**config.mk**
```make
export PLATFORM = asap7
export DESIGN_NAME = led_matrix_scan
export DESIGN_NICKNAME = d
export VERILOG_FILES = /design/src/rtl/led_matrix_scan.sv
export SDC_FILE = /design/constraint.sdc
export NUM_CORES = 1
export LEC_CHECK = 0
export ABC_CLOCK_PERIOD_IN_PS = 760
export BUFFER_PORTS_ARGS = -buffer_cell BUFx2_ASAP7_75t_R
export CORE_AREA = 1.5 1.5 22.1 22.3
export CORNER = TC
export CTS_CLUSTER_DIAMETER = 30
export DETAILED_ROUTE_END_ITERATION = 7
export DIE_AREA = 0 0 23.6 23.8
export HOLD_SLACK_MARGIN = 2.0
export PLACE_DENSITY = 0.82
export SYNTH_ARGS = -nofsm -noshare
export SYNTH_HDL_FRONTEND = slang
export SYNTH_SLANG_ARGS = --single-unit
```
**constraint.sdc**
```tcl
# times in ps, capacitances in fF
create_clock -name clk -period 760 [get_ports clk]
set_input_delay 152 -clock clk [delete_from_list [all_inputs] [get_ports clk]]
set_output_delay 152 -clock clk [all_outputs]
set_load 10 [all_outputs]
```
**src/rtl/led_matrix_scan.sv**
```systemverilog
// Multiplexed bicolour LED matrix scanner: per-row dwell, anti-ghost blanking,
// duty-based brightness and a double-buffered frame load with valid/ready handshake.
module led_matrix_scan #(
    parameter int ROWS           = 8,
    parameter int COLS           = 8,
    parameter int DWELL          = 1000,
    parameter int BLANK          = 16,
    parameter int ROW_ACTIVE_LOW = 1
) (
    input  logic                 clk,
    input  logic                 rst_n,
    input  logic                 enable,
    input  logic [3:0]           brightness,
    input  logic [ROWS*COLS-1:0] frame_r,
    input  logic [ROWS*COLS-1:0] frame_g,
    input  logic                 load_valid,
    output logic                 load_ready,
    output logic                 frame_start,
    output logic [COLS-1:0]      col_r,
    output logic [COLS-1:0]      col_g,
    output logic [ROWS-1:0]      row
);

    localparam int MAXC = (DWELL > BLANK) ? DWELL : BLANK;
    localparam int CW   = $clog2(MAXC);
    localparam int RW   = $clog2(ROWS);
    localparam int PW   = CW + 5;
    localparam logic [ROWS-1:0] ROW_OFF = (ROW_ACTIVE_LOW != 0) ? '1 : '0;

    typedef enum logic [1:0] {S_IDLE, S_BLANK, S_DRIVE} state_t;

    state_t                r_state;
    logic [CW-1:0]         r_cnt;
    logic [RW-1:0]         r_row_idx;
    logic [CW:0]           r_on;
    logic [ROWS*COLS-1:0]  r_act_r, r_act_g, r_shd_r, r_shd_g;
    logic                  r_ready;
    logic                  r_frame_start;
    logic [ROWS-1:0]       r_row;
    logic [COLS-1:0]       r_col_r, r_col_g;

    state_t                w_state_n;
    logic [CW-1:0]         w_cnt_n;
    logic [RW-1:0]         w_row_n;
    logic                  w_frame_chk;
    logic                  w_drive_entry;
    logic [PW-1:0]         w_prod;
    logic [CW:0]           w_on_new;
    logic [CW:0]           w_on;
    logic [ROWS-1:0]       w_sel;
    logic [COLS-1:0]       w_slice_r, w_slice_g;

    always_comb begin
        w_state_n     = r_state;
        w_cnt_n       = r_cnt;
        w_row_n       = r_row_idx;
        w_frame_chk   = 1'b0;
        w_drive_entry = 1'b0;
        if (!enable) begin
            w_state_n = S_IDLE;
            w_cnt_n   = '0;
            w_row_n   = '0;
        end else begin
            case (r_state)
                S_IDLE: begin
                    w_state_n   = S_BLANK;
                    w_cnt_n     = '0;
                    w_row_n     = '0;
                    w_frame_chk = 1'b1;
                end
                S_BLANK: begin
                    if (r_cnt == CW'(BLANK - 1)) begin
                        w_state_n     = S_DRIVE;
                        w_cnt_n       = '0;
                        w_drive_entry = 1'b1;
                    end else begin
                        w_cnt_n = r_cnt + CW'(1);
                    end
                end
                S_DRIVE: begin
                    if (r_cnt == CW'(DWELL - 1)) begin
                        w_state_n = S_BLANK;
                        w_cnt_n   = '0;
                        if (r_row_idx == RW'(ROWS - 1)) begin
                            w_row_n     = '0;
                            w_frame_chk = 1'b1;
                        end else begin
                            w_row_n = r_row_idx + RW'(1);
                        end
                    end else begin
                        w_cnt_n = r_cnt + CW'(1);
                    end
                end
                default: w_state_n = S_IDLE;
            endcase
        end
    end

    // On-time is latched at DRIVE entry; the entry cycle itself uses the fresh value.
    always_comb begin
        w_prod   = (PW'(brightness) + PW'(1)) * PW'(DWELL);
        w_on_new = (CW+1)'(w_prod >> 4);
        w_on     = w_drive_entry ? w_on_new : r_on;
    end

    always_comb begin
        w_sel     = '0;
        w_slice_r = '0;
        w_slice_g = '0;
        for (int unsigned i = 0; i < ROWS; i++) begin
            if (w_row_n == RW'(i)) begin
                w_sel[i]  = 1'b1;
                w_slice_r = r_act_r[i*COLS +: COLS];
                w_slice_g = r_act_g[i*COLS +: COLS];
            end
        end
    end

    always_ff @(posedge clk or negedge rst_n) begin
        if (!rst_n) begin
            r_state   <= S_IDLE;
            r_cnt     <= '0;
            r_row_idx <= '0;
            r_on      <= '0;
        end else begin
            r_state   <= w_state_n;
            r_cnt     <= w_cnt_n;
            r_row_idx <= w_row_n;
            if (w_drive_entry) r_on <= w_on_new;
        end
    end

    // Swap and load are mutually exclusive: a swap needs a pending frame, a load needs none.
    always_ff @(posedge clk or negedge rst_n) begin
        if (!rst_n) begin
            r_act_r <= '0;
            r_act_g <= '0;
            r_shd_r <= '0;
            r_shd_g <= '0;
            r_ready <= 1'b1;
        end else if (w_frame_chk && !r_ready) begin
            r_act_r <= r_shd_r;
            r_act_g <= r_shd_g;
            r_ready <= 1'b1;
        end else if (load_valid && r_ready) begin
            r_shd_r <= frame_r;
            r_shd_g <= frame_g;
            r_ready <= 1'b0;
        end
    end

    // Outputs are registered from next-state values so they track the FSM without lag.
    always_ff @(posedge clk or negedge rst_n) begin
        if (!rst_n) begin
            r_frame_start <= 1'b0;
            r_row         <= ROW_OFF;
            r_col_r       <= '0;
            r_col_g       <= '0;
        end else begin
            r_frame_start <= w_frame_chk;
            if (w_state_n == S_DRIVE) begin
                r_row <= (ROW_ACTIVE_LOW != 0) ? ~w_sel : w_sel;
                if ({1'b0, w_cnt_n} < w_on) begin
                    r_col_r <= w_slice_r;
                    r_col_g <= w_slice_g;
                end else begin
                    r_col_r <= '0;
                    r_col_g <= '0;
                end
            end else begin
                r_row   <= ROW_OFF;
                r_col_r <= '0;
                r_col_g <= '0;
            end
        end
    end

    assign load_ready  = r_ready;
    assign frame_start = r_frame_start;
    assign col_r       = r_col_r;
    assign col_g       = r_col_g;
    assign row         = r_row;

endmodule

```
**asap7_excerpts/config.mk**
```make
# Some lines of asap7/config.mk
# The design's config.mk overrides what is set with ?=.
export DONT_USE_CELLS          = *x1p*_ASAP7* *xp*_ASAP7*
export DONT_USE_CELLS          += SDF* ICG*
export IO_PLACER_H             ?= M4
export IO_PLACER_V             ?= M5
export MIN_ROUTING_LAYER       ?= M2
export MIN_CLK_ROUTING_LAYER   ?= M4
export MAX_ROUTING_LAYER       ?= M7
```
**asap7_excerpts/tech.lef**
```lef
# Some lines of asap7/lef/asap7_tech_1x_201209.lef
LAYER M1
  TYPE ROUTING ;
  DIRECTION VERTICAL ;
  PITCH 0.036 ;
  WIDTH 0.018 ;
END M1
LAYER M2
  TYPE ROUTING ;
  DIRECTION HORIZONTAL ;
  WIDTH 0.018 ;
  PITCH 0.045 0.036 ;
END M2
LAYER M3
  TYPE ROUTING ;
  DIRECTION VERTICAL ;
  PITCH 0.036 ;
  WIDTH 0.018 ;
END M3
LAYER M4
  TYPE ROUTING ;
  DIRECTION HORIZONTAL ;
  PITCH 0.048 ;
  WIDTH 0.024 ;
END M4
LAYER M5
  TYPE ROUTING ;
  DIRECTION VERTICAL ;
  PITCH 0.048 ;
  WIDTH 0.024 ;
END M5
LAYER M6
  TYPE ROUTING ;
  DIRECTION HORIZONTAL ;
  PITCH 0.064 ;
  WIDTH 0.032 ;
END M6
LAYER M7
  TYPE ROUTING ;
  DIRECTION VERTICAL ;
  PITCH 0.064 ;
  WIDTH 0.032 ;
  TYPE ROUTING ;
  DIRECTION VERTICAL ;
END M7
# Some lines of asap7/lef/asap7sc7p5t_28_R_1x_220121a.lef
SITE asap7sc7p5t
  CLASS CORE ;
  SIZE 0.054 BY 0.270 ;
END asap7sc7p5t
```
**asap7_excerpts/setRC.tcl**
```tcl
# Some lines of asap7/setRC.tcl
# Resistance in kohm and capacitance in fF, per um of wire. Final timing uses extracted values instead.
set_layer_rc -layer M2 -resistance 4.62311E-02 -capacitance 1.84542E-01
set_layer_rc -layer M3 -resistance 3.63251E-02 -capacitance 1.53955E-01
set_layer_rc -layer M4 -resistance 2.03083E-02 -capacitance 1.89434E-01
set_layer_rc -layer M5 -resistance 1.93005E-02 -capacitance 1.71593E-01
set_layer_rc -layer M6 -resistance 1.18619E-02 -capacitance 1.76146E-01
set_layer_rc -layer M7 -resistance 1.25311E-02 -capacitance 1.47030E-01
set_wire_rc -signal -resistance 3.23151E-02 -capacitance 1.73323E-01
set_wire_rc -clock -resistance 5.13971E-02 -capacitance 1.44549E-01
```
**asap7_excerpts/cells.lib**
```liberty
/* Excerpt of the cell library that the flow read, with its values unchanged. It holds, for a
   selection of cell families, the type with the most total area after synthesis of run 1. It also
   covers part of the worst setup path after layout of run 1. Some of that path's arcs have their
   delay table, with only the index points near the path's slews and loads. Of an arc's conditions,
   only those that set its delay on the path are kept. Units and nominal conditions, the same in
   each file, are given once. Other cells, attributes and tables are omitted. */
/* asap7/lib/NLDM/asap7sc7p5t_AO_RVT_TT_nldm_211120.lib.gz */
library (asap7sc7p5t_AO_RVT_TT_nldm_211120) {
  delay_model : table_lookup;
  capacitive_load_unit (1,ff);
  leakage_power_unit : "1pW";
  time_unit : "1ps";
  voltage_unit : "1V";
  input_threshold_pct_fall : 50;
  input_threshold_pct_rise : 50;
  nom_temperature : 25;
  nom_voltage : 0.7;
  output_threshold_pct_fall : 50;
  output_threshold_pct_rise : 50;
  slew_lower_threshold_pct_fall : 10;
  slew_lower_threshold_pct_rise : 10;
  slew_upper_threshold_pct_fall : 90;
  slew_upper_threshold_pct_rise : 90;
  operating_conditions (PVT_0P7V_25C) {
    process : 1;
    temperature : 25;
    voltage : 0.7;
  }
  lu_table_template (delay_template_7x7_x1) {
    variable_1 : input_net_transition;
    variable_2 : total_output_net_capacitance;
  }
  cell (AO221x1_ASAP7_75t_R) {
    area : 0.1458;
    pin (Y) {
      direction : output;
      function : "(A1 * A2) + (B1 * B2) + (C)";
      max_capacitance : 46.08;
      timing () {
        related_pin : "C";
        timing_sense : positive_unate;
        timing_type : combinational;
        when : "(A1 * !A2 * B1 * !B2)";
        cell_fall (delay_template_7x7_x1) {
          index_1 ("5, 10");
          index_2 ("1.44, 2.88, 5.76");
          values ( \
            "32.9187, 38.8571, 49.1869", \
            "34.1732, 40.1273, 50.4464" \
          );
        }
      }
    }
    pin (A1) {
      direction : input;
      capacitance : 0.47191;
      rise_capacitance : 0.464921;
      fall_capacitance : 0.47191;
    }
    pin (A2) {
      direction : input;
      capacitance : 0.437606;
      rise_capacitance : 0.435392;
      fall_capacitance : 0.437606;
    }
    pin (B1) {
      direction : input;
      capacitance : 0.517836;
      rise_capacitance : 0.517645;
      fall_capacitance : 0.517836;
    }
    pin (B2) {
      direction : input;
      capacitance : 0.484954;
      rise_capacitance : 0.484954;
      fall_capacitance : 0.479405;
    }
    pin (C) {
      direction : input;
      capacitance : 0.481658;
      rise_capacitance : 0.475252;
      fall_capacitance : 0.481658;
    }
  }
  cell (AOI21x1_ASAP7_75t_R) {
    area : 0.11664;
    leakage_power () {
      value : 126.959;
    }
    pin (Y) {
      direction : output;
      function : "(!A1 * !B) + (!A2 * !B)";
      max_capacitance : 23.04;
    }
    pin (A1) {
      direction : input;
      capacitance : 1.11252;
      rise_capacitance : 1.09883;
      fall_capacitance : 1.11252;
    }
    pin (A2) {
      direction : input;
      capacitance : 0.963289;
      rise_capacitance : 0.963289;
      fall_capacitance : 0.962465;
    }
    pin (B) {
      direction : input;
      capacitance : 1.13437;
      rise_capacitance : 1.13437;
      fall_capacitance : 1.1324;
    }
  }
}
/* asap7/lib/NLDM/asap7sc7p5t_INVBUF_RVT_TT_nldm_220122.lib.gz */
library (asap7sc7p5t_INVBUF_RVT_TT_nldm_211120) {
  lu_table_template (delay_template_7x7_x1) {
    variable_1 : input_net_transition;
    variable_2 : total_output_net_capacitance;
  }
  cell (INVx1_ASAP7_75t_R) {
    area : 0.04374;
    pin (Y) {
      direction : output;
      function : "!A";
      max_capacitance : 46.08;
      timing () {
        related_pin : "A";
        timing_sense : negative_unate;
        timing_type : combinational;
        cell_rise (delay_template_7x7_x1) {
          index_1 ("80, 160, 320");
          index_2 ("5.76, 11.52");
          values ( \
            "54.3196, 77.9532", \
            "74.7708, 106.1", \
            "102.852, 146.785" \
          );
        }
      }
    }
    pin (A) {
      direction : input;
      capacitance : 0.619928;
      rise_capacitance : 0.619928;
      fall_capacitance : 0.619647;
    }
  }
}
/* asap7/lib/NLDM/asap7sc7p5t_OA_RVT_TT_nldm_211120.lib.gz */
library (asap7sc7p5t_OA_RVT_TT_nldm_211120) {
  lu_table_template (delay_template_7x7_x1) {
    variable_1 : input_net_transition;
    variable_2 : total_output_net_capacitance;
  }
  cell (OAI21x1_ASAP7_75t_R) {
    area : 0.11664;
    pin (Y) {
      direction : output;
      function : "(!A1 * !A2) + (!B)";
      max_capacitance : 46.08;
      timing () {
        related_pin : "A2";
        timing_sense : negative_unate;
        timing_type : combinational;
        cell_rise (delay_template_7x7_x1) {
          index_1 ("5, 10, 20, 40");
          index_2 ("5.76, 11.52, 23.04");
          values ( \
            "29.9517, 52.2451, 96.7766", \
            "31.3675, 53.6559, 98.1501", \
            "34.0502, 56.3046, 100.952", \
            "39.3948, 61.8334, 106.403" \
          );
        }
      }
    }
    pin (A1) {
      direction : input;
      capacitance : 1.1124;
      rise_capacitance : 1.1124;
      fall_capacitance : 1.09705;
    }
    pin (A2) {
      direction : input;
      capacitance : 0.952497;
      rise_capacitance : 0.952497;
      fall_capacitance : 0.952422;
    }
    pin (B) {
      direction : input;
      capacitance : 1.25069;
      rise_capacitance : 1.24855;
      fall_capacitance : 1.25069;
    }
  }
}
/* asap7/lib/NLDM/asap7sc7p5t_SEQ_RVT_TT_nldm_220123.lib */
library (asap7sc7p5t_SEQ_RVT_TT_nldm_220123) {
  lu_table_template (delay_template_7x7) {
    variable_1 : input_net_transition;
    variable_2 : total_output_net_capacitance;
  }
  cell (DFFASRHQNx1_ASAP7_75t_R) {
    area : 0.37908;
    leakage_power () {
      value : 288.555;
    }
    pin (QN) {
      direction : output;
      function : "IQN";
      max_capacitance : 46.08;
      timing () {
        related_pin : "CLK";
        timing_sense : non_unate;
        timing_type : rising_edge;
        cell_fall (delay_template_7x7) {
          index_1 ("10, 20");
          index_2 ("5.76, 11.52, 23.04");
          values ( \
            "82.3745, 103.994, 142.767", \
            "85.7377, 107.359, 146.133" \
          );
        }
      }
    }
    pin (CLK) {
      direction : input;
      capacitance : 0.462899;
      rise_capacitance : 0.462899;
      fall_capacitance : 0.461096;
    }
    pin (D) {
      direction : input;
      capacitance : 0.561679;
      rise_capacitance : 0.561679;
      fall_capacitance : 0.558755;
    }
    pin (RESETN) {
      direction : input;
      capacitance : 0.73979;
      rise_capacitance : 0.73979;
      fall_capacitance : 0.737324;
    }
    pin (SETN) {
      direction : input;
      capacitance : 1.07945;
      rise_capacitance : 1.07724;
      fall_capacitance : 1.07945;
    }
    ff (IQN,IQNN) {
      clear : "!SETN";
      clocked_on : "CLK";
      next_state : "!D";
      preset : "!RESETN";
    }
  }
}
/* asap7/lib/NLDM/asap7sc7p5t_SIMPLE_RVT_TT_nldm_211120.lib.gz */
library (asap7sc7p5t_SIMPLE_RVT_TT_nldm_211120) {
  lu_table_template (delay_template_7x7_x1) {
    variable_1 : input_net_transition;
    variable_2 : total_output_net_capacitance;
  }
  cell (AND3x1_ASAP7_75t_R) {
    area : 0.08748;
    leakage_power () {
      value : 100.76;
    }
    pin (Y) {
      direction : output;
      function : "(A * B * C)";
      max_capacitance : 46.08;
      timing () {
        related_pin : "C";
        timing_sense : positive_unate;
        timing_type : combinational;
        cell_rise (delay_template_7x7_x1) {
          index_1 ("80, 160");
          index_2 ("5.76, 11.52");
          values ( \
            "56.0574, 79.0223", \
            "62.7533, 85.8418" \
          );
        }
      }
    }
    pin (A) {
      direction : input;
      capacitance : 0.589755;
      rise_capacitance : 0.589102;
      fall_capacitance : 0.589755;
    }
    pin (B) {
      direction : input;
      capacitance : 0.553015;
      rise_capacitance : 0.553015;
      fall_capacitance : 0.541101;
    }
    pin (C) {
      direction : input;
      capacitance : 0.55229;
      rise_capacitance : 0.55229;
      fall_capacitance : 0.539277;
    }
  }
  cell (NAND2x1_ASAP7_75t_R) {
    area : 0.08748;
    pin (Y) {
      direction : output;
      function : "(!A) + (!B)";
      max_capacitance : 46.08;
      timing () {
        related_pin : "B";
        timing_sense : negative_unate;
        timing_type : combinational;
        cell_fall (delay_template_7x7_x1) {
          index_1 ("40, 80, 160");
          index_2 ("5.76, 11.52, 23.04, 46.08");
          values ( \
            "32.7547, 49.335, 82.1571, 147.899", \
            "43.0511, 62.8081, 95.4389, 161.352", \
            "56.308, 82.4591, 122.475, 188.335" \
          );
        }
      }
    }
    pin (A) {
      direction : input;
      capacitance : 0.990183;
      rise_capacitance : 0.990183;
      fall_capacitance : 0.953971;
    }
    pin (B) {
      direction : input;
      capacitance : 0.990331;
      rise_capacitance : 0.988843;
      fall_capacitance : 0.990331;
    }
  }
  cell (NOR2x1_ASAP7_75t_R) {
    area : 0.08748;
    leakage_power () {
      value : 82.0628;
    }
    pin (Y) {
      direction : output;
      function : "(!A * !B)";
      max_capacitance : 46.08;
    }
    pin (A) {
      direction : input;
      capacitance : 1.00136;
      rise_capacitance : 0.963743;
      fall_capacitance : 1.00136;
    }
    pin (B) {
      direction : input;
      capacitance : 1.01718;
      rise_capacitance : 1.01718;
      fall_capacitance : 1.01471;
    }
  }
  cell (OR3x1_ASAP7_75t_R) {
    area : 0.08748;
    pin (Y) {
      direction : output;
      function : "(A) + (B) + (C)";
      max_capacitance : 46.08;
      timing () {
        related_pin : "B";
        timing_sense : positive_unate;
        timing_type : combinational;
        cell_fall (delay_template_7x7_x1) {
          index_1 ("20, 40");
          index_2 ("0.72, 1.44");
          values ( \
            "30.9661, 34.5532", \
            "35.4464, 39.0772" \
          );
        }
      }
    }
    pin (A) {
      direction : input;
      capacitance : 0.591509;
      rise_capacitance : 0.591509;
      fall_capacitance : 0.589412;
    }
    pin (B) {
      direction : input;
      capacitance : 0.553062;
      rise_capacitance : 0.541743;
      fall_capacitance : 0.553062;
    }
    pin (C) {
      direction : input;
      capacitance : 0.553348;
      rise_capacitance : 0.540973;
      fall_capacitance : 0.553348;
    }
  }
}
```
**The excerpt's cells in the synthesized netlist of run 1**

Instances and area:

| cell type | number | total area (sq um) |
|---|---|---|
| DFFASRHQNx1 | 308 | 116.757 |
| AOI21x1 | 136 | 15.863 |
| NOR2x1 | 138 | 12.072 |
| AND3x1 | 137 | 11.985 |
| INVx1 | 65 | 2.843 |
| NAND2x1 | 16 | 1.400 |
| OR3x1 | 15 | 1.312 |
| OAI21x1 | 10 | 1.166 |
| AO221x1 | 3 | 0.437 |
| types not in the excerpt (29) | 438 | 44.688 |
| all cells | 1,266 | 208.523 |

**Worst setup path after layout of run 1, arc by arc**

With extracted wires. A load is pins plus wire; the timer also models wire resistance, so a delay can differ from the table's value at that load.

- Path type: reg-to-reg
- Clock arrival at the launching flip-flop: 98.7 ps

Arcs:

| cell type | arc | edge in and out | wire delay to the input (ps) | input transition (ps) | fanout | load (fF) | cell delay (ps) | arrival at the output (ps) |
|---|---|---|---|---|---|---|---|---|
| DFFASRHQNx1 | CLK to QN | rise to fall | 0.0 | 15.2 | 17 | 12.91 | 109.6 | 208.2 |
| INVx1 | A to Y | fall to rise | 0.9 | 106.5 | 9 | 7.20 | 67.3 | 276.5 |
| AND3x1 | C to Y | rise to rise | 0.6 | 86.3 | 9 | 7.32 | 62.3 | 339.3 |
| NAND2x1 | B to Y | rise to fall | 1.0 | 73.2 | 14 | 12.46 | 62.5 | 402.7 |
| AO21x1 | A2 to Y | fall to fall | 0.7 | 93.9 | 4 | 3.67 | 48.2 | 451.6 |
| AND2x2 | B to Y | fall to fall | 0.1 | 31.6 | 1 | 0.88 | 26.9 | 478.6 |
| AO221x1 | C to Y | fall to fall | 0.1 | 8.5 | 2 | 2.02 | 36.1 | 514.7 |
| OR3x1 | B to Y | fall to fall | 0.1 | 21.4 | 1 | 1.11 | 33.2 | 548.0 |
| OAI21x1 | A2 to Y | fall to rise | 0.1 | 14.7 | 16 | 18.72 | 78.1 | 626.2 |
| AOI221x1 | C to Y | rise to fall | 9.9 | 180.7 | 1 | 0.81 | 39.9 | 676.1 |

- Arrival: 676.1 ps
- Data required time: 844.6 ps
- Setup slack: 168.5 ps

==> qor.txt, run 1 <==
Pwr Total: 1.332 mW
GRT overflow: 0
Cell with the most instances after synthesis: DFFASRHQNx1
Number of global-route vias before repair: 12840
Fin util: 0.5720
RSZ-0062 raised after global routing: no
Antenna cells: 0
Starting DRT DRC Count: 431
Final ANT Viol Nets: 0
Post-CTS Setup Bufs: 0
Ratio of cells with drive above 1 in the final layout: 0.2058
Worst path arrival time: 676 ps
DRC Markers: 0
Synth warn: 1
Rel. slew slack: -0.05132
Starting density of the core: 0.4939
Worst Path Required: 845 ps
Sequential share of the synthesized area: 0.5599
Critical path destination: col_r[7]$_DFF_PN0_
F_max: 1691 MHz
Routed length on M4: 595 um
Post-synth top area share: 0.5599
Clock Path Buffers: 3
Site row count: 76
DR pass1 iterations: 5
Port bufs: 161
Die Ht: 23.80 um
Mapped Area: 208.5 um^2
Fin crit share: 0.7783
Root Buffer: BUFx4
Total GRT Usage: 0.09742
Setup TNS: 0 ps
First-pass GRT wire length: 7136 um
Crit path launch: r_state[0]$_DFF_PN0_
Post-route minimum period: 591.5 ps
FF+latch count, synth: 308
Die area: 561.7 um^2
Final WL: 4619 um
Vias/cell: 7.643
Cell accounting for the most synthesized area: DFFASRHQNx1
Top cells by count, synth: 308 x DFFASRHQNx1, 158 x AO21x1, 138 x NOR2x1
WL M2: 1606 um
R2R Setup Slk: 169 ps
CTS tree: done
Area delta synth->final: 15.80%
Cts hold-fix bufs: 0
Slew @ Worst Pin: 336.4 ps
Die Wd: 23.60 um
DR vias: 14160
Peak supply drop: 1571 uV
Endpoints failing setup: 0
Worst-Skew Late Latency: 100 ps
Io pins: 162
Leak pwr: 153.1 nW
FF-to-FF Start: r_state[0]$_DFF_PN0_
Crit path max fanout: 17
Status: complete, but fails checks
Final net count: 1814
GPL Wtd Cong: 0.5875
PostCTS Resize Cnt: 0
Synth async-reset ratio: 1.000
Critical setup path kind: register to register
WL per Instance: 2.493 um
Hold Crit Class: register to register
Main synth FF type: DFFASRHQNx1
Final Hold Viols: 0
CORE AREA: 422.2 um^2
Worst-case reg-to-reg path depth: 9
Final setup skew: 7.314 ps
Largest net degree at the start of global routing: 129
Clock sink total: 308
Post-Synthesis Cells: 1266
Power Density: 5517 mW/mm^2
Count of pins over their slew limit: 23
Average size of a mapped cell: 0.1647 um^2
Failing checks: max-slew violations
Synth top area cells: DFFASRHQNx1 56%, AOI21x1 7.6%, AO21x1 6.6%
CTS Buf Count: 38
CTS H-Tree Depth: 2
Worst-path clk slew: 15 ps
Number of max-cap violations: 0
Critical Path Start Type: register
Critical path endpoint category: register
M3 routed WL: 2191 um
Hold slack: 57.36 ps
Final HPWL DP: 3243 um
R2R Path End: col_r[7]$_DFF_PN0_
Distinct cell type count after synthesis: 38
## how the worst min path moves through the flow
stage,cells past startpoint,to,slack [ps],start
2_1_floorplan,1,r_act_r[11]$_DFFE_PN0P_,55,r_act_r[11]$_DFFE_PN0P_
4_1_cts,1,r_act_r[51]$_DFFE_PN0P_,57,r_act_r[51]$_DFFE_PN0P_
6_report,1,r_act_r[51]$_DFFE_PN0P_,57,r_act_r[51]$_DFFE_PN0P_
3_3_place_gp,1,r_act_r[51]$_DFFE_PN0P_,57,r_act_r[51]$_DFFE_PN0P_
3_5_place_dp,1,r_act_r[51]$_DFFE_PN0P_,58,r_act_r[51]$_DFFE_PN0P_
5_1_grt,2,load_ready$_DFFE_PN1P_,57,load_valid
## per-stage QoR
step                      worst slack, ps  instances  cell area, um^2
after floorplan                     281.3       1573            222.0
after global placement              163.8       1790            231.4
after detailed placement            148.9       1790            231.4
after CTS                           181.2       1853            241.5
after global routing                160.0       1853            241.5
final                               168.5       1853            241.5
## registers in the layout, summed over array words and instances (netlist names)
| register | count |
|---|---|
| row | 8 |
| col_r | 8 |
| frame_start | 1 |
| r_act_g | 64 |
| r_shd_g | 64 |
| r_cnt | 10 |
| r_row_idx | 3 |
| col_g | 8 |
| r_act_r | 64 |
| r_on | 11 |
| r_shd_r | 64 |
| load_ready | 1 |
| r_state | 2 |
## cell type report
class	count	area, um^2
Sequential cell	308	116.8
Tap cell	152	4.432
Fill cell	2048	180.7
Clock buffer	61	9.871
Clock inverter	2	0.1604
Inverter	65	2.843
Multi-Input combinational cell	784	80.70
Timing Repair Buffer	173	13.24
Tie cell	308	13.47
## routing by layer
| metal | GRT usage | share of wire |
|---|---|---|
| M5 | 0.03174 | 0.049 |
| M4 | 0.02900 | 0.13 |
| M3 | 0.1865 | 0.47 |
| M2 | 0.2345 | 0.35 |
| M6 | 0 | 0 |
| M7 | 0 | 0 |
## cells in the final DEF, fill, tap and decap left out, drive strengths merged, types with 3 or more instances in the layout
| master | n |
|---|---|
| AND4 | 5 |
| AND5 | 3 |
| AOI21 | 136 |
| OR2 | 10 |
| AO221 | 3 |
| XNOR2 | 3 |
| OR3 | 15 |
| DFFASRHQN | 308 |
| AO32 | 3 |
| OA22 | 7 |
| NOR2 | 138 |
| NAND2 | 16 |
| AO31 | 3 |
| OA222 | 12 |
| INV | 67 |
| AOI211 | 6 |
| AO21 | 158 |
| AO22 | 6 |
| OA211 | 31 |
| OR4 | 8 |
| OA33 | 12 |
| AOI221 | 13 |
| OAI21 | 10 |
| BUF | 234 |
| OA21 | 16 |
| OR5 | 7 |
| TIEHI | 308 |
| AND3 | 137 |
| AND2 | 16 |
## worst max-delay path, stage by stage (launching register included)
cell,delay (ps)
DFFASRHQNx1,110
INVx1,67
AND3x1,62
NAND2x1,62
AO21x1,48
AND2x2,27
AO221x1,36
OR3x1,33
OAI21x1,78
AOI221x1,40
## logic make-up (layout without fill, tap and decap cells)
group,count (synthesis),after routing,synth area share
xor+xnor,4,4,0.003076
compound gates,423,423,0.2312
simple gates,357,357,0.1528
buf+inv,173,301,0.05286
flops,308,308,0.5599
other cells,1,308,0.0002098
## report_power, final
| group | switching, mW | internal (mW) | leakage (nW) |
|---|---|---|---|
| sequential | 0.0997 | 0.575 | 54.5 |
| clock | 0.170 | 0.248 | 13.5 |
| combinational | 0.119 | 0.121 | 85.1 |
(Power assumes the default switching activity.)
==> run 2, diff against run 1 <==
==> config.mk (replaced) <==
export PLATFORM = asap7
export DESIGN_NAME = led_matrix_scan
export DESIGN_NICKNAME = d
export VERILOG_FILES = /design/src/rtl/led_matrix_scan.sv
export SDC_FILE = /design/constraint.sdc
export NUM_CORES = 1
export LEC_CHECK = 0
export ABC_AREA = 1
export ABC_CLOCK_PERIOD_IN_PS = 510
export BUFFER_PORTS_ARGS = -buffer_cell BUFx2_ASAP7_75t_R
export CORE_AREA = 1.5 1.5 22.8 23
export CORNER = TC
export CTS_CLUSTER_DIAMETER = 30
export DETAILED_ROUTE_END_ITERATION = 7
export DIE_AREA = 0 0 24.3 24.5
export HOLD_SLACK_MARGIN = 2.0
export PLACE_DENSITY = 0.85
export SYNTH_ARGS = -nofsm -noshare
export SYNTH_HDL_FRONTEND = slang
export SYNTH_SLANG_ARGS = --single-unit
==> constraint.sdc (replaced) <==
# times in ps, capacitances in fF
create_clock -name clk -period 510 [get_ports clk]
set_input_delay 102 -clock clk [delete_from_list [all_inputs] [get_ports clk]]
set_output_delay 102 -clock clk [all_outputs]
set_load 10 [all_outputs]
==> qor.txt, run 2 <==
Count of pins over their slew limit: 0 (-100%)
Final WL: 4433 um (-4.0%)
Cts hold-fix bufs: 0 (unchanged)
FF+latch count, synth: 308 (unchanged)
Final Hold Viols: 0 (unchanged)
Final net count: 2053 (+13%)
Distinct cell type count after synthesis: 35 (-7.9%)
Main synth FF type: DFFASRHQNx1
Delay-heaviest family, CP: simple AND/OR/NAND/NOR gates
Port bufs: 161 (unchanged)
Setup slack after layout: 47.63 ps (-120.9 ps)
Hold slack: 19.27 ps (-38.09 ps)
Average size of a mapped cell: 0.1513 um^2 (-8.1%)
Clock power frac: 0.197 (-0.117)
Rel. slew slack: 0.1769 (+0.2283)
Leak pwr: 176.3 nW (+15%)
WL M2: 1615 um (+0.56%)
GRT overflow: 0 (unchanged)
FF-to-FF Start: r_cnt[7]$_DFF_PN0_
Antenna cells: 0 (unchanged)
Die area: 595.4 um^2 (+6.0%)
Worst Path Required: 585 ps (-260 ps)
Endpoints failing setup: 0 (unchanged)
CTS tree: done
DP Worst Slack: 53.29 ps (-95.57 ps)
DRC Markers: 0 (unchanged)
Final setup skew: 9.306 ps (+1.992 ps)
Largest net degree at the start of global routing: 101 (-22%)
Site row count: 79 (+3.9%)
Io pins: 162 (unchanged)
WL per Instance: 2.126 um (-15%)
DR pass1 iterations: 4 (-1)
Area delta synth->final: 15.19%
Register area: 116.8 um^2 (unchanged)
Post-synth top area share: 0.5202 (-0.03969)
Register share of total power: 0.493 (-0.013)
Mapped Area: 224.4 um^2 (+7.6%)
Starting DRT DRC Count: 496 (+15%)
Placed cells: 2055 (+15%)
Crit path cell chain: NOR2x1, NAND3x1, NOR2x2, NOR2x1, NOR2x1, INVx1, AOI21x1, NOR2x1, OAI21x1, AOI21x1, AOI21x1, NAND2x2, NOR2x1
Placed cell areas: 251.2 um^2 (+8.6%)
Setup TNS: 0 ps (unchanged)
GPL Wtd Cong: 0.5987 (+1.9%)
Fin crit share: 0.9066 (+0.1283)
Fin area: 258.5 um^2 (+7.1%)
Clock Path Buffers: 3 (unchanged)
Post-route minimum period: 462.4 ps (-129.1 ps)
CORE AREA: 453.8 um^2 (+7.5%)
Switching power: 863.1 uW (+120%)
Clock sink total: 308 (unchanged)
Most frequent cells in the layout: 308 x DFFASRHQNx1, 308 x TIEHIx1, 234 x NAND2x1
Internal: 1.795 mW (+90%)
Number of max-cap violations: 0 (unchanged)
F_max: 2163 MHz (+28%)
Cell accounting for the most synthesized area: DFFASRHQNx1
Worst-Skew Late Latency: 89 ps (-11 ps)
Sequential share of the synthesized area: 0.5202 (-0.03969)
Worst Path Buf+Inv: 1 (unchanged)
Pwr Total: 2.658 mW (+100%)
Critical path endpoint category: register
Peak supply drop: 4208 uV (+170%)
Final HPWL DP: 3313 um (+2.2%)
Ratio of cells with drive above 1 in the final layout: 0.2538 (+0.04800)
Number of global-route vias before repair: 13160 (+2.5%)
Top cells by count, synth: 308 x DFFASRHQNx1, 234 x NAND2x1, 196 x OA21x2
Die Wd: 24.30 um (+3.0%)
Comb pwr share: 0.310 (+0.130)
Total GRT Usage: 0.08912 (-0.008302)
CTS Buf Count: 18 (-53%)
Critical Path Slowest Stage Cell: DFFASRHQNx1
Vias/cell: 6.869 (-10%)
Top cell by count, worst path: NOR2x1
Power Density: 10280 mW/mm^2 (+86%)
Synth top area cells: DFFASRHQNx1 52%, NAND2x1 9.1%, OA21x2 8.9%
RSZ-0062 raised after global routing: no
Worst-case reg-to-reg path depth: 13 (+4)
Crit path largest cell delay: 78 ps (-32 ps)
Multi-input gate area: 92.99 um^2 (+15%)
CTS H-Tree Depth: 1 (-1)
Routed length on M4: 491 um (-17%)
Sw frac: 0.3247 (+0.03325)
PostCTS Resize Cnt: 0 (unchanged)
R2R Path End: col_r[7]$_DFF_PN0_
Finished Layout Cells: 2085 (+13%)
Fill cells: 2178 (+6.3%)
Root Buffer: BUFx8
Hold Crit Class: input port to asynchronous set/reset pin
Synth warn: 1 (unchanged)
Fin util: 0.5697 (-0.002319)
Cell with the most instances after synthesis: DFFASRHQNx1
DR vias: 14320 (+1.1%)
Crit path max fanout: 16 (-1)
R2R Setup Slk: 48 ps (-121 ps)
Worst-path clk slew: 16 ps (about the same)
M3 routed WL: 2131 um (-2.7%)
Post-Synthesis Cells: 1483 (+17%)
First-pass GRT wire length: 6984 um (-2.1%)
Die Ht: 24.50 um (+2.9%)
Status: completed
Final ANT Viol Nets: 0 (unchanged)
Critical setup path kind: register to register
Critical Path Start Type: register
Synth async-reset ratio: 1.000 (unchanged)
Worst path arrival time: 537 ps (-139 ps)
Post-CTS Setup Bufs: 0 (unchanged)
Starting density of the core: 0.4945 (+0.0006166)
Slew @ Worst Pin: 263.4 ps (-73.04 ps)
-- run 2: cell count changes after synthesis, moves of 29 or more --
cell / delta
AND3x1: -101
AO21x1: -62
AOI21x1: -111
BUFx2: -32
INVx1: +109
NAND2x1: +218
OA211x2: -29
OA21x2: +180
OAI21x1: +57
-- run 2: area by class of cell --
class / instances / area share
clock buffers: 24 / 0.02510
clock inverters: 6 / 0.003046
inverters: 183 / 0.03192
multi-input cells: 909 / 0.3597
flip-flops and latches: 308 / 0.4516
well taps: 158 / 0.01782
tie cells: 308 / 0.05211
repair buffers: 189 / 0.05865
-- run 2: metal layers --
layer  up-vias  share of wire  GRT usage
M6           0              0          0
M5           0          0.044    0.02472
M4         148           0.11    0.02106
M7           -              0          0
M1        5270              -          -
M2        7991           0.36     0.2193
M3         912           0.48     0.1744
-- run 2: logic make-up (layout without fill, tap and decap cells) --
logic type             Yosys count  in the layout  share of synthesized area
AO/OA/AOI/OAI                  408            408                     0.1959
XOR/XNOR                        12             12                   0.008640
buffers and inverters          265            402                    0.06522
flip-flops                     308            308                     0.5202
other                            1            308                  0.0001949
AND/OR/NAND/NOR                489            489                     0.2098
-- run 2: worst register-to-register path, stage delays in order (launching register included) --
cell	delay, ps
DFFASRHQNx1	78
NOR2x1	40
NAND3x1	39
NOR2x2	26
NOR2x1	32
NOR2x1	23
INVx1	16
AOI21x1	18
NOR2x1	22
OAI21x1	17
AOI21x1	17
AOI21x1	15
NAND2x2	64
NOR2x1	44
-- run 2: how the worst max path moves through the flow --
stage	startpoint	end	cells past startpoint
floorplan	r_cnt[4]$_DFF_PN0_	col_r[4]$_DFF_PN0_	15
global placement	r_cnt[4]$_DFF_PN0_	col_r[2]$_DFF_PN0_	14
detailed placement	r_cnt[8]$_DFF_PN0_	col_r[0]$_DFF_PN0_	13
CTS	r_cnt[8]$_DFF_PN0_	col_g[2]$_DFF_PN0_	13
global route	r_cnt[8]$_DFF_PN0_	col_r[7]$_DFF_PN0_	13
finish	r_cnt[7]$_DFF_PN0_	col_r[7]$_DFF_PN0_	13
-- run 2: power groups by stage --
stage | clock network (mW) | registers [mW] | logic [mW]
CTS | 0.527 | 1.31 | 0.823
floorplan | 0 | 1.29 | 0.725
global placement | 0 | 1.32 | 0.806
detailed placement | 0 | 1.32 | 0.818
finish | 0.523 | 1.31 | 0.825
global route | 0.547 | 1.32 | 0.869
==> run 3, diff against run 2 <==
--- a/config.mk
+++ b/config.mk
@@ -6,7 +6,7 @@
 export NUM_CORES = 1
 export LEC_CHECK = 0
 export ABC_AREA = 1
-export ABC_CLOCK_PERIOD_IN_PS = 510
+export ABC_CLOCK_PERIOD_IN_PS = 480
 export BUFFER_PORTS_ARGS = -buffer_cell BUFx2_ASAP7_75t_R
 export CORE_AREA = 1.5 1.5 22.8 23
 export CORNER = TC
@@ -14,7 +14,7 @@
 export DETAILED_ROUTE_END_ITERATION = 7
 export DIE_AREA = 0 0 24.3 24.5
 export HOLD_SLACK_MARGIN = 2.0
-export PLACE_DENSITY = 0.85
+export PLACE_DENSITY = 0.82
 export SYNTH_ARGS = -nofsm -noshare
 export SYNTH_HDL_FRONTEND = slang
 export SYNTH_SLANG_ARGS = --single-unit
==> constraint.sdc (replaced) <==
# times in ps, capacitances in fF
create_clock -name clk -period 480 [get_ports clk]
set_input_delay 96 -clock clk [delete_from_list [all_inputs] [get_ports clk]]
set_output_delay 96 -clock clk [all_outputs]
set_load 10 [all_outputs]
==> qor.txt, run 3 (synthesis results as in run 2) <==
Endpoints failing setup: 0 (unchanged)
FF-to-FF Start: r_cnt[7]$_DFF_PN0_
Hold Crit Class: input port to asynchronous set/reset pin
Fin util: 0.5728 (+0.003181)
GPL Wtd Cong: 0.5951 (-0.60%)
Port bufs: 161 (unchanged)
Site row count: 79 (unchanged)
Status: completed
Worst-Skew Late Latency: 90 ps (about the same)
CTS H-Tree Depth: 1 (unchanged)
Starting density of the core: 0.4945 (unchanged)
Number of max-cap violations: 0 (unchanged)
Clock sink total: 308 (unchanged)
Die Ht: 24.50 um (unchanged)
Largest net degree at the start of global routing: 104 (+3.0%)
Total GRT Usage: 0.09086 (+0.001745)
Die Wd: 24.30 um (unchanged)
Crit path cell chain: NOR2x1, NAND3x1, NOR2x2, NAND2x1, AOI21x1, NAND2x2, NOR2x1, NAND2x2, INVx1, AO21x1, AOI21x1, OAI21x1, NOR2x2
Critical path endpoint category: register
Area delta synth->final: 15.83%
Worst-path clk slew: 18 ps (about the same)
Crit path largest cell delay: 77 ps (about the same)
Root Buffer: BUFx8
First-pass GRT wire length: 7051 um (+0.96%)
Ratio of cells with drive above 1 in the final layout: 0.2599 (+0.006145)
Peak supply drop: 3982 uV (-5.4%)
R2R Setup Slk: 29 ps (-19 ps)
Crit path max fanout: 13 (-3)
Setup TNS: 0 ps (unchanged)
Switching power: 925.1 uW (+7.2%)
Post-route minimum period: 451.1 ps (-11.23 ps)
Clock Path Buffers: 3 (unchanged)
Final WL: 4544 um (+2.5%)
Critical setup path kind: register to register
Final HPWL DP: 3426 um (+3.4%)
GRT overflow: 0 (unchanged)
Starting DRT DRC Count: 456 (-8.1%)
Fin crit share: 0.9399 (+0.03326)
Fill cells: 2237 (+2.7%)
Critical Path Start Type: register
Comb pwr share: 0.308 (-0.002)
CTS tree: done
Worst-case reg-to-reg path depth: 13 (unchanged)
Antenna cells: 0 (unchanged)
Io pins: 162 (unchanged)
Register share of total power: 0.489 (-0.004)
CTS Buf Count: 18 (unchanged)
Final Hold Viols: 0 (unchanged)
CORE AREA: 453.8 um^2 (unchanged)
Sw frac: 0.3251 (+0.0003715)
Worst path arrival time: 519 ps (-18 ps)
Final setup skew: 9.854 ps (+0.5473 ps)
Clock power frac: 0.202 (+0.005)
DR pass1 iterations: 5 (+1)
Die area: 595.4 um^2 (unchanged)
DR vias: 14370 (+0.36%)
Slew @ Worst Pin: 217.3 ps (-46.13 ps)
Vias/cell: 6.841 (-0.41%)
R2R Path End: col_r[3]$_DFF_PN0_
Final ANT Viol Nets: 0 (unchanged)
Critical Path Slowest Stage Cell: DFFASRHQNx1
DP Worst Slack: 23.52 ps (-29.78 ps)
Leak pwr: 179.1 nW (+1.6%)
Final net count: 2067 (+0.68%)
RSZ-0062 raised after global routing: no
F_max: 2217 MHz (+2.5%)
WL per Instance: 2.163 um (+1.7%)
Setup slack after layout: 28.87 ps (-18.77 ps)
DRC Markers: 0 (unchanged)
Internal: 1.921 mW (+7.0%)
Rel. slew slack: 0.3211 (+0.1441)
Worst Path Required: 548 ps (-36 ps)
Count of pins over their slew limit: 0 (unchanged)
Most frequent cells in the layout: 308 x DFFASRHQNx1, 308 x TIEHIx1, 234 x NAND2x1
Power Density: 10950 mW/mm^2 (+6.5%)
Number of global-route vias before repair: 13110 (-0.35%)
==> run 3: how the worst max path moves through the flow <==
stage          cells past startpoint                from  slack, ps                 end
4_1_cts                           13  r_cnt[7]$_DFF_PN0_         19  col_r[7]$_DFF_PN0_
2_1_floorplan                     15  r_cnt[4]$_DFF_PN0_         69  col_r[4]$_DFF_PN0_
3_5_place_dp                      14  r_cnt[4]$_DFF_PN0_         24  col_r[0]$_DFF_PN0_
3_3_place_gp                      14  r_cnt[3]$_DFF_PN0_         27  col_r[2]$_DFF_PN0_
6_report                          13  r_cnt[7]$_DFF_PN0_         29  col_r[3]$_DFF_PN0_
5_1_grt                           15  r_cnt[4]$_DFF_PN0_         14  col_g[5]$_DFF_PN0_
==> run 3: per-stage QoR <==
stage | hold WS, ps | cells | power (mW) | area, um^2
after detailed placement | 57.87 | 2059 | 2.280 | 251.4
after CTS | 2.538 | 2091 | 2.847 | 259.0
after global placement | 57.82 | 2059 | 2.266 | 251.4
final | 21.89 | 2101 | 2.846 | 260.0
after global routing | 17.71 | 2101 | 2.929 | 260.0
after floorplan | 56.39 | 1790 | 2.140 | 237.9
==> run 3: final cells by class <==
cell class                      instances  area [um^2]  area share
Tap cell                              158        4.607     0.01772
Multi-Input combinational cell        909        92.99      0.3577
Sequential cell                       308        116.8      0.4491
Clock buffer                           27        6.911     0.02658
Timing Repair Buffer                  203        16.26     0.06254
Tie cell                              308        13.47     0.05182
Inverter                              183        8.252     0.03174
Clock inverter                          5       0.7144    0.002748
==> run 3: repair_timing <==
action | 4_1_cts | 5_1_grt
endpoints found under the setup margin | 0 | 5
endpoints found under the hold margin | 0 | 6
gates resized for setup | 0 | 0
hold buffers | 0 | 1
setup buffers | 0 | 9
==> run 3: critical path, delay by kind of cell, from the launching register on <==
kind	cells	cell delay, ps
buf+inv	1	38
flops	1	77
simple gates	8	227
compound gates	4	82
==> run 3: power by group through the flow <==
stage / clock network, mW / registers, mW / logic, mW
after floorplan: 0 / 1.37 / 0.770
after detailed placement: 0 / 1.41 / 0.872
final: 0.576 / 1.39 / 0.878
after global routing: 0.601 / 1.41 / 0.922
after global placement: 0 / 1.41 / 0.860
after CTS: 0.578 / 1.39 / 0.877
==> run 3: metal layers <==
metal	GRT usage	wire (um)	up-vias
M7	0	0	-
M6	0	0	0
M5	0.02195	185	0
M4	0.02300	463	141
M3	0.1858	2255	885
M2	0.2155	1640	8047
M1	-	-	5299
